## config.mk

```make
export PLATFORM = asap7
export DESIGN_NAME = flags_ctrl
export DESIGN_NICKNAME = d
export VERILOG_FILES = /design/src/rtl/flags_ctrl.sv
export SDC_FILE = /design/constraint.sdc
export NUM_CORES = 1
export LEC_CHECK = 0
export ABC_AREA = 1
export CAP_MARGIN = 20
export CORE_ASPECT_RATIO = 0.8
export CORE_MARGIN = 1
export CORE_UTILIZATION = 52
export CORNER = TC
export CTS_CLUSTER_DIAMETER = 5
export DETAILED_ROUTE_END_ITERATION = 10
export DONT_BUFFER_PORTS = 1
export GPL_TIMING_DRIVEN = 0
export PLACE_DENSITY = 0.7
export SYNTH_ARGS = -nofsm -noshare
export SYNTH_HDL_FRONTEND = slang
export SYNTH_SLANG_ARGS = --single-unit
export TNS_END_PERCENT = 50
```

## constraint.sdc

```tcl
# times in ps, capacitances in fF
create_clock -name CLK -period 570 [get_ports CLK]
set_clock_uncertainty 20 [all_clocks]
set_input_delay 171 -clock CLK [delete_from_list [all_inputs] [get_ports CLK]]
set_output_delay 171 -clock CLK [all_outputs]
set_load 2 [all_outputs]
```

## src/rtl/flags_ctrl.sv

```systemverilog
// flags_ctrl: sequencer for the 5-bit status-flag register {D0,CF,OF,NF,ZF}.
//   Merges ALU flag updates and explicit flag instructions (CLC/STC/CLD/STD/CMC) into per-bit
//   write enables. On interrupt entry it saves the flags to memory, and on interrupt return it
//   restores them, using a req/ack bus handshake with a timeout.
// Ports:
//   CLK, RESET               clock, synchronous active-high reset
//   alu_valid/flags/mask     ALU flag update {C,O,N,Z} and the bits it affects
//   alu_chain                chained multi-byte op (ZF accumulate, optional feature)
//   fop_valid/fop            explicit flag instruction
//   save_req/restore_req     interrupt entry / return pulses
//   cur_flags                current flag register contents
//   Flags/FWE                data and per-bit load enable to the flag register
//   mem_*                    save-slot bus interface
//   busy                     CPU stall while a save/restore is in progress
//   err                      sticky bus-timeout indicator
// Configuration: define FLAGS_ZF_CHAIN_EN to make chained ALU ops AND the new ZF with the old ZF.
module flags_ctrl #(
  parameter int unsigned        ADDR_W    = 8,
  parameter logic [ADDR_W-1:0]  SAVE_ADDR = 8'hFF,
  parameter int unsigned        TIMEOUT   = 16
) (
  input  logic              CLK,
  input  logic              RESET,
  input  logic              alu_valid,
  input  logic [3:0]        alu_flags,
  input  logic [3:0]        alu_mask,
  input  logic              alu_chain,
  input  logic              fop_valid,
  input  logic [2:0]        fop,
  input  logic              save_req,
  input  logic              restore_req,
  input  logic [4:0]        cur_flags,
  output logic [4:0]        Flags,
  output logic [4:0]        FWE,
  output logic              mem_req,
  output logic              mem_we,
  output logic [ADDR_W-1:0] mem_addr,
  output logic [7:0]        mem_wdata,
  input  logic [7:0]        mem_rdata,
  input  logic              mem_ack,
  output logic              busy,
  output logic              err
);

  localparam int unsigned TimerW = $clog2(TIMEOUT + 1);

  typedef enum logic [1:0] {StIdle, StSave, StRestore, StLoad} state_e;

  state_e              state_q, state_d;
  logic [4:0]          flags_q, flags_d;
  logic [4:0]          fwe_q, fwe_d;
  logic                mem_req_q, mem_req_d;
  logic                mem_we_q, mem_we_d;
  logic [ADDR_W-1:0]   mem_addr_q, mem_addr_d;
  logic [7:0]          mem_wdata_q, mem_wdata_d;
  logic                busy_q, busy_d;
  logic                err_q, err_d;
  logic [TimerW-1:0]   timer_q, timer_d;

  logic [4:0] upd_mask, upd_val, merged;
  logic       zf_new;

  // Only the low five read bits carry flags.
  logic [2:0] unused_rdata;
  assign unused_rdata = mem_rdata[7:5];

  // Combined update requested this cycle; fop overrides the ALU on CF.
  always_comb begin
    upd_mask = '0;
    upd_val  = '0;
    zf_new   = alu_flags[0];
`ifdef FLAGS_ZF_CHAIN_EN
    // Multi-byte zero test: result is zero only if every byte so far was zero.
    if (alu_chain && alu_mask[0]) zf_new = alu_flags[0] & cur_flags[0];
`endif
    if (alu_valid) begin
      upd_mask[3:0] = alu_mask;
      upd_val[3:0]  = {alu_flags[3:1], zf_new};
    end
    if (fop_valid) begin
      case (fop)
        3'b000: begin upd_mask[3] = 1'b1; upd_val[3] = 1'b0;          end
        3'b001: begin upd_mask[3] = 1'b1; upd_val[3] = 1'b1;          end
        3'b010: begin upd_mask[4] = 1'b1; upd_val[4] = 1'b0;          end
        3'b011: begin upd_mask[4] = 1'b1; upd_val[4] = 1'b1;          end
        3'b100: begin upd_mask[3] = 1'b1; upd_val[3] = ~cur_flags[3]; end
        default: ;
      endcase
    end
    merged = (upd_mask & upd_val) | (~upd_mask & cur_flags);
  end

`ifndef FLAGS_ZF_CHAIN_EN
  logic unused_chain;
  assign unused_chain = alu_chain;
`endif

  always_comb begin
    state_d     = state_q;
    fwe_d       = '0;
    flags_d     = '0;
    mem_req_d   = 1'b0;
    mem_we_d    = 1'b0;
    mem_wdata_d = mem_wdata_q;
    err_d       = err_q;
    timer_d     = '0;
    unique case (state_q)
      StIdle: begin
        if (restore_req) begin
          // Same-cycle updates are dropped: the restored value overwrites everything anyway.
          state_d   = StRestore;
          mem_req_d = 1'b1;
        end else begin
          fwe_d   = upd_mask;
          flags_d = upd_val;
          if (save_req) begin
            // The saved image includes the update committed in the same cycle.
            state_d     = StSave;
            mem_req_d   = 1'b1;
            mem_we_d    = 1'b1;
            mem_wdata_d = {3'b000, merged};
          end
        end
      end
      StSave, StRestore: begin
        if (mem_ack) begin
          if (state_q == StRestore) begin
            state_d = StLoad;
            fwe_d   = '1;
            flags_d = mem_rdata[4:0];
          end else begin
            state_d = StIdle;
          end
        end else if (timer_q == TimerW'(TIMEOUT - 1)) begin
          state_d = StIdle;
          err_d   = 1'b1;
        end else begin
          timer_d   = timer_q + 1'b1;
          mem_req_d = 1'b1;
          mem_we_d  = (state_q == StSave);
        end
      end
      StLoad: state_d = StIdle;
      default: state_d = StIdle;
    endcase
    busy_d     = (state_d != StIdle);
    mem_addr_d = mem_req_d ? SAVE_ADDR : '0;
  end

  always_ff @(posedge CLK) begin
    if (RESET) begin
      state_q     <= StIdle;
      flags_q     <= '0;
      fwe_q       <= '0;
      mem_req_q   <= 1'b0;
      mem_we_q    <= 1'b0;
      mem_addr_q  <= '0;
      mem_wdata_q <= '0;
      busy_q      <= 1'b0;
      err_q       <= 1'b0;
      timer_q     <= '0;
    end else begin
      state_q     <= state_d;
      flags_q     <= flags_d;
      fwe_q       <= fwe_d;
      mem_req_q   <= mem_req_d;
      mem_we_q    <= mem_we_d;
      mem_addr_q  <= mem_addr_d;
      mem_wdata_q <= mem_wdata_d;
      busy_q      <= busy_d;
      err_q       <= err_d;
      timer_q     <= timer_d;
    end
  end

  assign Flags     = flags_q;
  assign FWE       = fwe_q;
  assign mem_req   = mem_req_q;
  assign mem_we    = mem_we_q;
  assign mem_addr  = mem_addr_q;
  assign mem_wdata = mem_wdata_q;
  assign busy      = busy_q;
  assign err       = err_q;

endmodule
```

==> results by stage, run 1 <==
Run status:
- The flow ran to the end, and the final reports show no timing, DRC or antenna violations.

Critical path:
- The count of cell instances traversed by the critical path is 2.
- The highest-delay cell along the critical path is DFFHQNx1.
- The worst setup path is captured at an output port.
- The number of cells on the worst reg-to-reg path is 6.
- In this run the register-to-register setup slack is 321 ps.
- Along the worst path, the maximum fanout reaches 9.
- The largest single stage delay on the critical path is 57 ps.
- In this run the critical register-to-register path is launched from state_q[0]$_SDFF_PP0_.
- Tracing the worst setup path back leads to its startpoint at mem_addr[6]$_SDFF_PP0_.
- The required time of the critical path is 379 ps.
- STA puts the critical path data arrival time at 177 ps.
- The worst setup path is of the reg -> out kind.
- The cell type group with the largest total delay on the critical path is buffers and inverters.
- The reg-to-reg endpoint is mem_wdata[0]$_SDFFE_PP0P_.
- Together, buffers and inverters on the worst path number 2.
- The worst setup path is launched from a flop.
- The critical path goes through INVx1 -> BUFx2.
- The most critical setup path has its endpoint at mem_addr[5].

CTS:
- After clock tree synthesis, the repair step resized 0 gates.
- The clock passes through at most 2 buffers.
- Clock-pin slew was measured on the worst setup and hold paths at 45 ps.
- The post-cts hold buffer count is 0.
- The tree built by TritonCTS fans out to 26 sinks.
- The root buffer cell chosen for the clock tree is BUFx2.
- TritonCTS built the clock tree.
- The later pin in the worst-skew pair is clocked with a latency of 51 ps.
- The CTS buffer count is 3.
- In this run the post-CTS setup repair buffer count came out at 0.
- The count of H-tree levels built during CTS is 1.

Finish:
- The fraction of the core area covered by cells at the end of the flow is 0.580.
- Relative to the synthesized area, the layout overhead comes to 7.75%.
- The number of inserted filler cells in the final layout is 210.
- The share of post-route cells with drive strength above 1 is 0.232.
- 0 antenna diodes ended up in the layout.
- The library cell used most frequently in the layout, excluding fill and tap cells, is INVx1.
- The net count of the finished layout is 214.
- In the layout the commonest cells are 41 x INVx1, 26 x DFFHQNx1, 16 x BUFx2, 13 x NAND2x1, 13 x AO21x1.
- The area of combinational cells with multiple inputs is 9.23 um^2.
- Summing all flip-flop and latch instances after layout gives 7.58 um^2.

Route:
- The detailed router placed 1268 vias in this run.
- Dividing the detail-routed wire length by the instance count gives 1.47 um.
- The detail route stage leaves a number of antenna-violating nets equal to 0.
- Using the TritonRoute via totals, the vias-per-cell ratio works out to 5.74.
- The number of design rule violations left after detail routing is 0.
- The first detailed-routing pass took 2 iterations.
- In this run, the number of DRC markers left after iteration 0 of detailed routing was 11.
- Wires add up to 324 um.

Floorplanning:
- The initial utilization of the core area, before any placement, comes to 0.539.
- The placement row count is 20.
- The die outline height is 7.54 um.
- In this run the count of I/O pins placed on the die edge is 62.
- The total die area is 67.3 um^2.
- The core region is 37.0 um^2.
- The horizontal die dimension is 8.92 um.

Yosys:
- The gate count after technology mapping is 175.
- In this run the cell area of the synthesized design comes to 19.9 um^2.
- The async set-reset flop share out of synthesis is 0.
- In this run, synthesis produced a sequential element count of 26.
- For this run, the number of Yosys warnings is 1.
- For this run, the register share of the synthesized area comes to 0.380.
- The cell taking the most area after synthesis is DFFHQNx1.
- The most instantiated flip-flop cell in the synthesis netlist is DFFHQNx1.
- Counting distinct cell types in the post-synthesis netlist gives 19.
- Yosys attributes the largest share of cell area to DFFHQNx1 38%, INVx1 9.0%, OAI21x1 5.8%.
- Of the post-synthesis cell area, the dominant cell type holds 0.380.
- The mean instance size in the synthesized netlist is 0.114 um^2.

Timing:
- After layout, the minimum clock period comes to 368 ps.
- The max-slew violation count is 0.
- The final worst-path cycle share is 0.646.
- Setup violations remaining at the end of the flow were counted as 0.
- The transition time at the pin with the least slew margin is 63.5 ps.
- The hold violation count in the final report is 0.
- Headroom to the max-slew limit came out at 0.801.
- Setup repair after global routing left no endpoint under its margin.
- The fmax is 2.71 GHz.
- Adding up every negative setup slack in the final design gives 0 ps.

Pwr:
- In this run the static leakage power is 17.6 nW.
- The worst-case IR drop observed on VDD is 1.51 mV.
- For this design the ratio of total power to cell area is 5080 nW/um^2.

Placed design:
- The placed wire-length estimate after detailed placement is 282 um.
- The count of input and output buffers is 0.
- At the end of routability-driven placement, the weighted congestion stood at 0.504.

GRT:
- The aggregate global-route resource usage is 0.0628.
- The first global-routing pass estimated 534 um of wire.
- The number of global-route vias before repair is 1262.
- The remaining global-route overflow is 0.
- The largest net degree at the start of global routing is 16.

Worst hold path:
- The path class of the tightest hold or removal check is reg -> reg.

Run:
- The tool flagged a number of max-cap violations equal to 0.
[metrics by stage]
| step | instance area, um^2 | worst slack (ps) | hold WS (ps) | cells | total power [mW] |
|---|---|---|---|---|---|
| after floorplan | 20.0 | 252 | 31.4 | 177 | 0.0873 |
| after global placement | 21.2 | 246 | 33.2 | 217 | 0.0893 |
| after detailed placement | 21.2 | 244 | 34.1 | 217 | 0.0896 |
| after CTS | 21.5 | 198 | 32.7 | 221 | 0.110 |
| after global routing | 21.5 | 190 | 34.8 | 221 | 0.113 |
| final | 21.5 | 202 | 31.6 | 221 | 0.109 |
[state kept, by name (all words and copies together), names as in the netlist]
register / cells
FWE: 5
Flags: 5
busy: 1
err: 1
mem_addr: 1
mem_wdata: 5
mem_we: 1
state_q: 2
timer_q: 5
[final cells by class]
type,instances,share of cell area
clock inverter,1,0.00339
inverter,41,0.0834
tap,40,0.0543
clock buffer,3,0.0102
multi-input combinational,92,0.429
sequential,26,0.353
tie,3,0.00611
buffer,15,0.0604
[synth_stat cells, drive strengths merged, types with 4 or more instances]
library cell / count
AOI21: 9
XOR2: 4
OAI21: 10
NAND2: 15
DFFHQN: 26
OA21: 5
AO21: 13
AND4: 4
BUF: 15
AND3: 8
INV: 41
NOR2: 12
AND2: 11
[worst register-to-register path, stage delays in order (launching register included)]
cell and delay [ps]:
DFFHQNx1 82, NAND2x2 28, NOR2x2 29, NAND2x2 25, BUFx12f 24, OAI21x1 13, AOI21x1 15
[metal layers]
layer | up-vias | global-route usage | wire length [um]
M4 | 29 | 0.0455 | 52
M5 | 0 | 0.0377 | 27
M2 | 601 | 0.125 | 112
M7 | - | 0 | 0
M6 | 0 | 0 | 0
M3 | 106 | 0.107 | 131
M1 | 532 | - | -
[how the worst min path moves through the flow]
stage,from,depth (start not counted),to
floorplan,mem_wdata[0]$_SDFFE_PP0P_,1,mem_wdata[0]$_SDFFE_PP0P_
global placement,mem_wdata[2]$_SDFFE_PP0P_,1,mem_wdata[2]$_SDFFE_PP0P_
detailed placement,mem_wdata[0]$_SDFFE_PP0P_,1,mem_wdata[0]$_SDFFE_PP0P_
CTS,mem_wdata[0]$_SDFFE_PP0P_,1,mem_wdata[0]$_SDFFE_PP0P_
global route,mem_wdata[0]$_SDFFE_PP0P_,1,mem_wdata[0]$_SDFFE_PP0P_
finish,mem_wdata[0]$_SDFFE_PP0P_,1,mem_wdata[0]$_SDFFE_PP0P_
[report_power, final]
part,switching (mW),internal (mW)
sequential,0.00197,0.0582
clock,0.0162,0.00624
combinational,0.0159,0.0106
total,0.0342,0.0751
[cell families (layout without fill, tap and decap cells)]
group                     count (synthesis)  after routing  synth area share
buffers and inverters                    56             60             0.155
and+or+nand+nor                          51             51             0.237
xor gates and xnor gates                  4              4            0.0322
AOI/OAI and AO/OA                        37             37             0.194
other                                     1              3           0.00219
DFF                                      26             26             0.380
Note: power is estimated with default switching activity, not from simulation.
==> run 2: changes to the inputs <==
- PLACE_DENSITY: 0.7 -> 0.72
- clock period: 570 -> 326 ps (I/O delays scaled with it)
==> results by stage, run 2 (synthesized netlist as in run 1, its figures left out) <==
Run status:
- The flow ran to the end, and the final reports show no timing, DRC or antenna violations.

CTS:
- Gates resized during post-CTS repair numbered 0.
- The root buffer selected by CTS is BUFx2.
- The count of H-tree levels built during CTS is 1.
- The clock-pin slew of the registers on the worst-case setup and hold paths is 45 ps.
- The post-cts hold buffer count is 0.
- Counting every sink on the clock net gives 26.
- The largest buffer count on any clock path is 2.
- After clock tree synthesis, the setup repair step added 0 buffers.
- TritonCTS built the clock tree.
- The insertion delay to the later sink of the worst-skew pair is 51 ps.
- The CTS buffer count is 3.

Route:
- In the routed design, unresolved DRC markers number 0.
- The average detailed-routed wire length per instance is 1.48 um.
- The routed design uses 45 um of M4 wire.
- The mean number of vias per cell is 5.86.
- The number of iterations in the first detailed-routing pass is 2.
- The DRC marker count from the first detailed-route iteration is 4.
- The M2 layer wirelength in the final routing is 121 um.
- The M3 layer wire length in the routed design is 130 um.
- Across all layers, the routed design uses 1294 vias.
- The total wire length after detailed routing is 326 um.
- The detail route stage leaves a number of antenna-violating nets equal to 0.

Pwr:
- IR analysis of the VDD net gives a maximum drop of 2.46 mV.
- Power spread over the standard cell area amounts to 8900 nW/um^2.
- The reported leakage power is 17.6 nW.

Finish:
- The filler cells instantiated in the layout total 214.
- The number of diodes is 0.
- The share of post-route cells with drive strength above 1 is 0.232.
- Compared with the post-synthesis result, the final layout area differs by 7.75%.
- In the layout the commonest cells are 41 x INVx1, 26 x DFFHQNx1, 16 x BUFx2, 13 x NAND2x1, 13 x AO21x1.
- For this run, the post-layout net count is 214.
- The summed area of non-filler cells in the final layout is 21.5 um^2.
- The commonest non-fill, non-tap cell in the layout is INVx1.

Timing:
- The hold violation count in the final report is 0.
- The max-slew violation count is 0.
- The setup slack of the critical path after layout is 29.2 ps.
- Setup repair after global routing left no endpoint under its margin.
- The transition time at the pin with the least slew margin is 64.1 ps.
- The routed design could run at a clock period as short as 297 ps.
- For this run, the top clock speed supported by timing is 3.37 GHz.
- The worst pin sits at a relative slew slack of 0.800.
- Adding up every negative setup slack in the final design gives 0 ps.
- The final worst-path cycle share is 0.911.
- On the final layout, the worst hold slack is 10.5 ps.
- Setup violations remaining at the end of the flow were counted as 0.

Floorplanning:
- The total die area is 67.3 um^2.
- Row generation in the floorplan step produced 20 rows.
- The area of the core is 37.0 um^2.
- The I/O pin count is 62.
- The die is 7.54 um tall.
- For this configuration, the core starts out at a cell density of 0.539.
- The horizontal die dimension is 8.92 um.

GRT:
- The number of global-route vias before repair was 1307.
- The largest net degree at the start of global routing is 16.
- For this run, the total global-route usage over all layers was measured as 0.0623.
- The first-pass GRT wire length is 539 um.
- The remaining global-route overflow is 0.

Critical path:
- Of all nets on the critical path, the largest fanout is 9.
- The category of the worst setup path capture point is an output port.
- Data on the critical path is required at its endpoint by 208 ps.
- The category of the critical setup timing path is reg -> out.
- The kind of start point of the critical path is a flop.
- At the worst endpoint, the arrival time is 179 ps.

Placed design:
- Summing all placed instances gives a cell area of 21.2 um^2.
- OpenSTA, run right after detailed placement, puts the worst setup slack at 73.7 ps.
- Input and output buffers added on the ports amount to 0.
- Detailed placement finished with a half-perimeter wire length of 277 um.
- The final weighted congestion of routability-driven global placement is 0.498.

Run:
- The tool flagged a number of max-cap violations equal to 0.

Worst hold path:
- The path class of the tightest hold or removal check is in -> reg.
run 2: cell counts in the layout (fill, tap and decap cells not counted):
No cell type changed its count.
run 2: area by class of cell:
type / instances / area (um^2) / area share
plain buffers: 15 / 1.30 / 0.0604
clock buffers: 3 / 0.219 / 0.0102
clock inverters: 1 / 0.0729 / 0.00339
inverters: 41 / 1.79 / 0.0834
multi-input cells: 92 / 9.23 / 0.429
flip-flops and latches: 26 / 7.58 / 0.353
well taps: 40 / 1.17 / 0.0543
tie cells: 3 / 0.131 / 0.00611
run 2: worst paths after layout:
path	startpoint	end	slack, ps	cells past startpoint
max reg2reg	state_q[0]$_SDFF_PP0_	mem_wdata[1]$_SDFFE_PP0P_	73	6
max	mem_addr[6]$_SDFF_PP0_	mem_addr[3]	29	2
min	RESET	mem_wdata[4]$_SDFFE_PP0P_	11	1
min reg2reg	mem_wdata[0]$_SDFFE_PP0P_	mem_wdata[0]$_SDFFE_PP0P_	31	1
run 2: through the flow:
stage / total power [mW] / instances / utilization
floorplan: 0.153 / 177 / -
global placement: 0.156 / 217 / 0.572
CTS: 0.193 / 221 / 0.580
finish: 0.191 / 221 / 0.580
detailed placement: 0.156 / 217 / 0.572
global route: 0.198 / 221 / 0.580
run 2: critical path, cell delays in order (launching register included):
cell	delay, ps
DFFHQNx1	58
INVx1	36
BUFx2	34
run 2: per-layer routing:
layer | vias up | share of wire | GRT usage
M1 | 532 | - | -
M2 | 646 | 0.37 | 0.124
M3 | 89 | 0.40 | 0.107
M4 | 27 | 0.14 | 0.0436
M5 | 0 | 0.083 | 0.0364
M6 | 0 | 0 | 0
M7 | - | 0 | 0
run 2: power breakdown:
group	internal [mW]	total (mW)	switching, mW
Sequential	0.102	0.105	0.00346
Clock	0.0109	0.0394	0.0285
Combinational	0.0186	0.0465	0.0279
Total	0.131	0.191	0.0599
==> run 3: changes to the inputs <==
==> constraint.sdc (replaced) <==
# times in ps, capacitances in fF
create_clock -name CLK -period 326 [get_ports CLK]
set_clock_uncertainty 20 [all_clocks]
set_input_delay 16.3 -clock CLK [delete_from_list [all_inputs] [get_ports CLK]]
set_output_delay 16.3 -clock CLK [all_outputs]
set_load 2 [all_outputs]
==> results by stage, run 3 (synthesized netlist as in run 1, its figures left out) <==
Finish:
- In the layout the commonest cells are 86 x BUFx2, 41 x INVx1, 26 x DFFHQNx1, 13 x NAND2x1, 13 x AO21x1.
- 0 antenna diodes ended up in the layout.
- The share of post-route cells with drive strength above 1 is 0.446.
- The synthesis-to-finish area growth is 33.3%.
- The library cell used most frequently in the layout, excluding fill and tap cells, is BUFx2.
- The number of nets in the layout is 284.
- The fraction of the core area covered by cells at the end of the flow is 0.718.
- The finished layout holds 291 standard cells, fillers aside.

Critical path:
- The critical path is of the reg -> reg type.
- The required time of the critical path is 351 ps.
- The kind of start point of the critical path is a flop.
- Of all nets on the critical path, the largest fanout is 10.
- The category of the worst setup path capture point is a flop.
- Data on the critical path arrives at its endpoint at 323 ps.

Pwr:
- The analysis attributes to cell leakage a power of 23.7 nW.
- Across the VDD grid, the largest voltage drop is 2.54 mV.
- The design draws 0.209 mW.
- Dividing total power by cell area gives a power density of 7840 nW/um^2.

CTS:
- Clock tree synthesis found a total of 26 sinks.
- For the worst-skew pair, the clock arrives at the later sink with an insertion delay of 51 ps.
- The CTS tree is done.
- CTS built an H-tree with a depth of 1.
- In this run, CTS created clock tree buffers numbering 3.
- The post-CTS repair timing setup buffer count is 0.
- CTS placed an instance of BUFx2 at the clock tree root.
- The number of gates resized after CTS is 0.
- For this design, the CTS-stage hold fixing added 70 buffers.
- The clock passes through at most 2 buffers.
- The clock-pin slew of the registers on the worst-case setup and hold paths is 45 ps.

GRT:
- Entering global routing, the biggest net connects 16 pins.
- The aggregate global-route resource usage is 0.0758.
- The remaining global-route overflow is 0.
- The number of global-route vias before repair is 1680.
- The first-pass GRT wire length is 662 um.

Floorplanning:
- Pin placement for this block handled 62 I/O pins.
- The die is 8.92 um wide.
- The placement row count is 20.
- The initial utilization of the core area, before any placement, comes to 0.539.
- The die covers 67.3 um^2.
- The die is 7.54 um tall.
- The area of the core is 37.0 um^2.

Route:
- The average detailed-routed wire length per instance is 1.33 um.
- After detailed routing, the number of vias per cell comes to 5.49.
- The detailed-route via count is 1598.
- The number of design rule violations left after detail routing is 0.
- The remaining number of nets flagged by the antenna check after routing is 0.
- The number of iterations in the first detailed-routing pass is 2.
- The DRC marker count from the first detailed-route iteration is 19.
- For this block, the routed nets add up to 388 um of wire.

Timing:
- Setup repair after global routing left no endpoint under its margin.
- The fmax is 3.35 GHz.
- For the pin with the worst max-slew slack, the measured transition is 65.6 ps.
- Setup violations remaining at the end of the flow were counted as 0.
- The setup slack of the critical path after layout is 27.8 ps.
- The headroom to the max-slew limit is 0.795.
- The hold violation count in the final report is 0.
- The final worst-path cycle share is 0.915.
- The shortest clock period the worst path allows after layout is 298 ps.
- The max-slew violation count is 0.
- After routing, the total negative slack on setup checks comes to 0 ps.

Run:
- The tool flagged a number of max-cap violations equal to 0.

Worst hold path:
- The tightest min-delay check is of the in -> reg type.

Placed design:
- The pre-CTS setup slack is 76.2 ps.
- The count of input and output buffers is 0.
- Once placement completed, the tool counted placed cells totaling 217.
- The final weighted congestion of routability-driven global placement is 0.498.
- The placed wire-length estimate after detailed placement is 277 um.

Run status:
- The flow ran to the end, and the final reports show no timing, DRC or antenna violations.
run 3: changes by cell type in the layout (fill, tap and decap cells not counted), sizes merged:
cell	delta
BUF	+70
run 3: worst paths after layout:
check / start / to / slack [ps] / cells after the start
worst max-delay path: state_q[0]$_SDFF_PP0_ / mem_wdata[4]$_SDFFE_PP0P_ / 28 / 9
worst min-delay path: alu_flags[2] / Flags[2]$_SDFF_PP0_ / 3 / 5
worst max register to register: state_q[0]$_SDFF_PP0_ / mem_wdata[4]$_SDFFE_PP0P_ / 28 / 9
worst min register to register: timer_q[0]$_SDFF_PP0_ / timer_q[0]$_SDFF_PP0_ / 44 / 1
run 3: metrics by stage:
step | cell area (um^2) | hold WS (ps)
final | 26.6 | 2.88
after global placement | 21.2 | -8.28
after detailed placement | 21.2 | -8.35
after floorplan | 20.0 | -8.99
after CTS | 26.6 | 2.32
after global routing | 26.6 | 0.701
run 3: critical path: stages, from the launching register on:
cell and delay [ps]:
DFFHQNx1 85, NAND2x2 23, NOR2x2 31, NAND2x2 18
BUFx12f 24, AO21x1 23, BUFx2 20, AOI21x1 11
BUFx2 18, BUFx2 16
run 3: where the power goes:
group / internal [mW] / switching, mW
combinational: 0.0305 / 0.0332
sequential: 0.102 / 0.00358
clock: 0.0109 / 0.0286
total: 0.143 / 0.0654
run 3: metal layers:
metal | GRT usage | wire length (um) | vias up
M7 | 0 | 0 | -
M1 | - | - | 672
M6 | 0 | 0 | 0
M5 | 0.0294 | 21 | 0
M2 | 0.145 | 141 | 801
M4 | 0.0405 | 46 | 27
M3 | 0.156 | 179 | 98
run 3: area by class of cell:
cell class	instances	area (um^2)
well taps	40	1.17
flip-flops and latches	26	7.58
inverters	41	1.79
plain buffers	15	1.30
repair buffers	70	5.10
clock inverters	1	0.0729
fillers	190	10.4
multi-input cells	92	9.23
tie cells	3	0.131
clock buffers	3	0.219
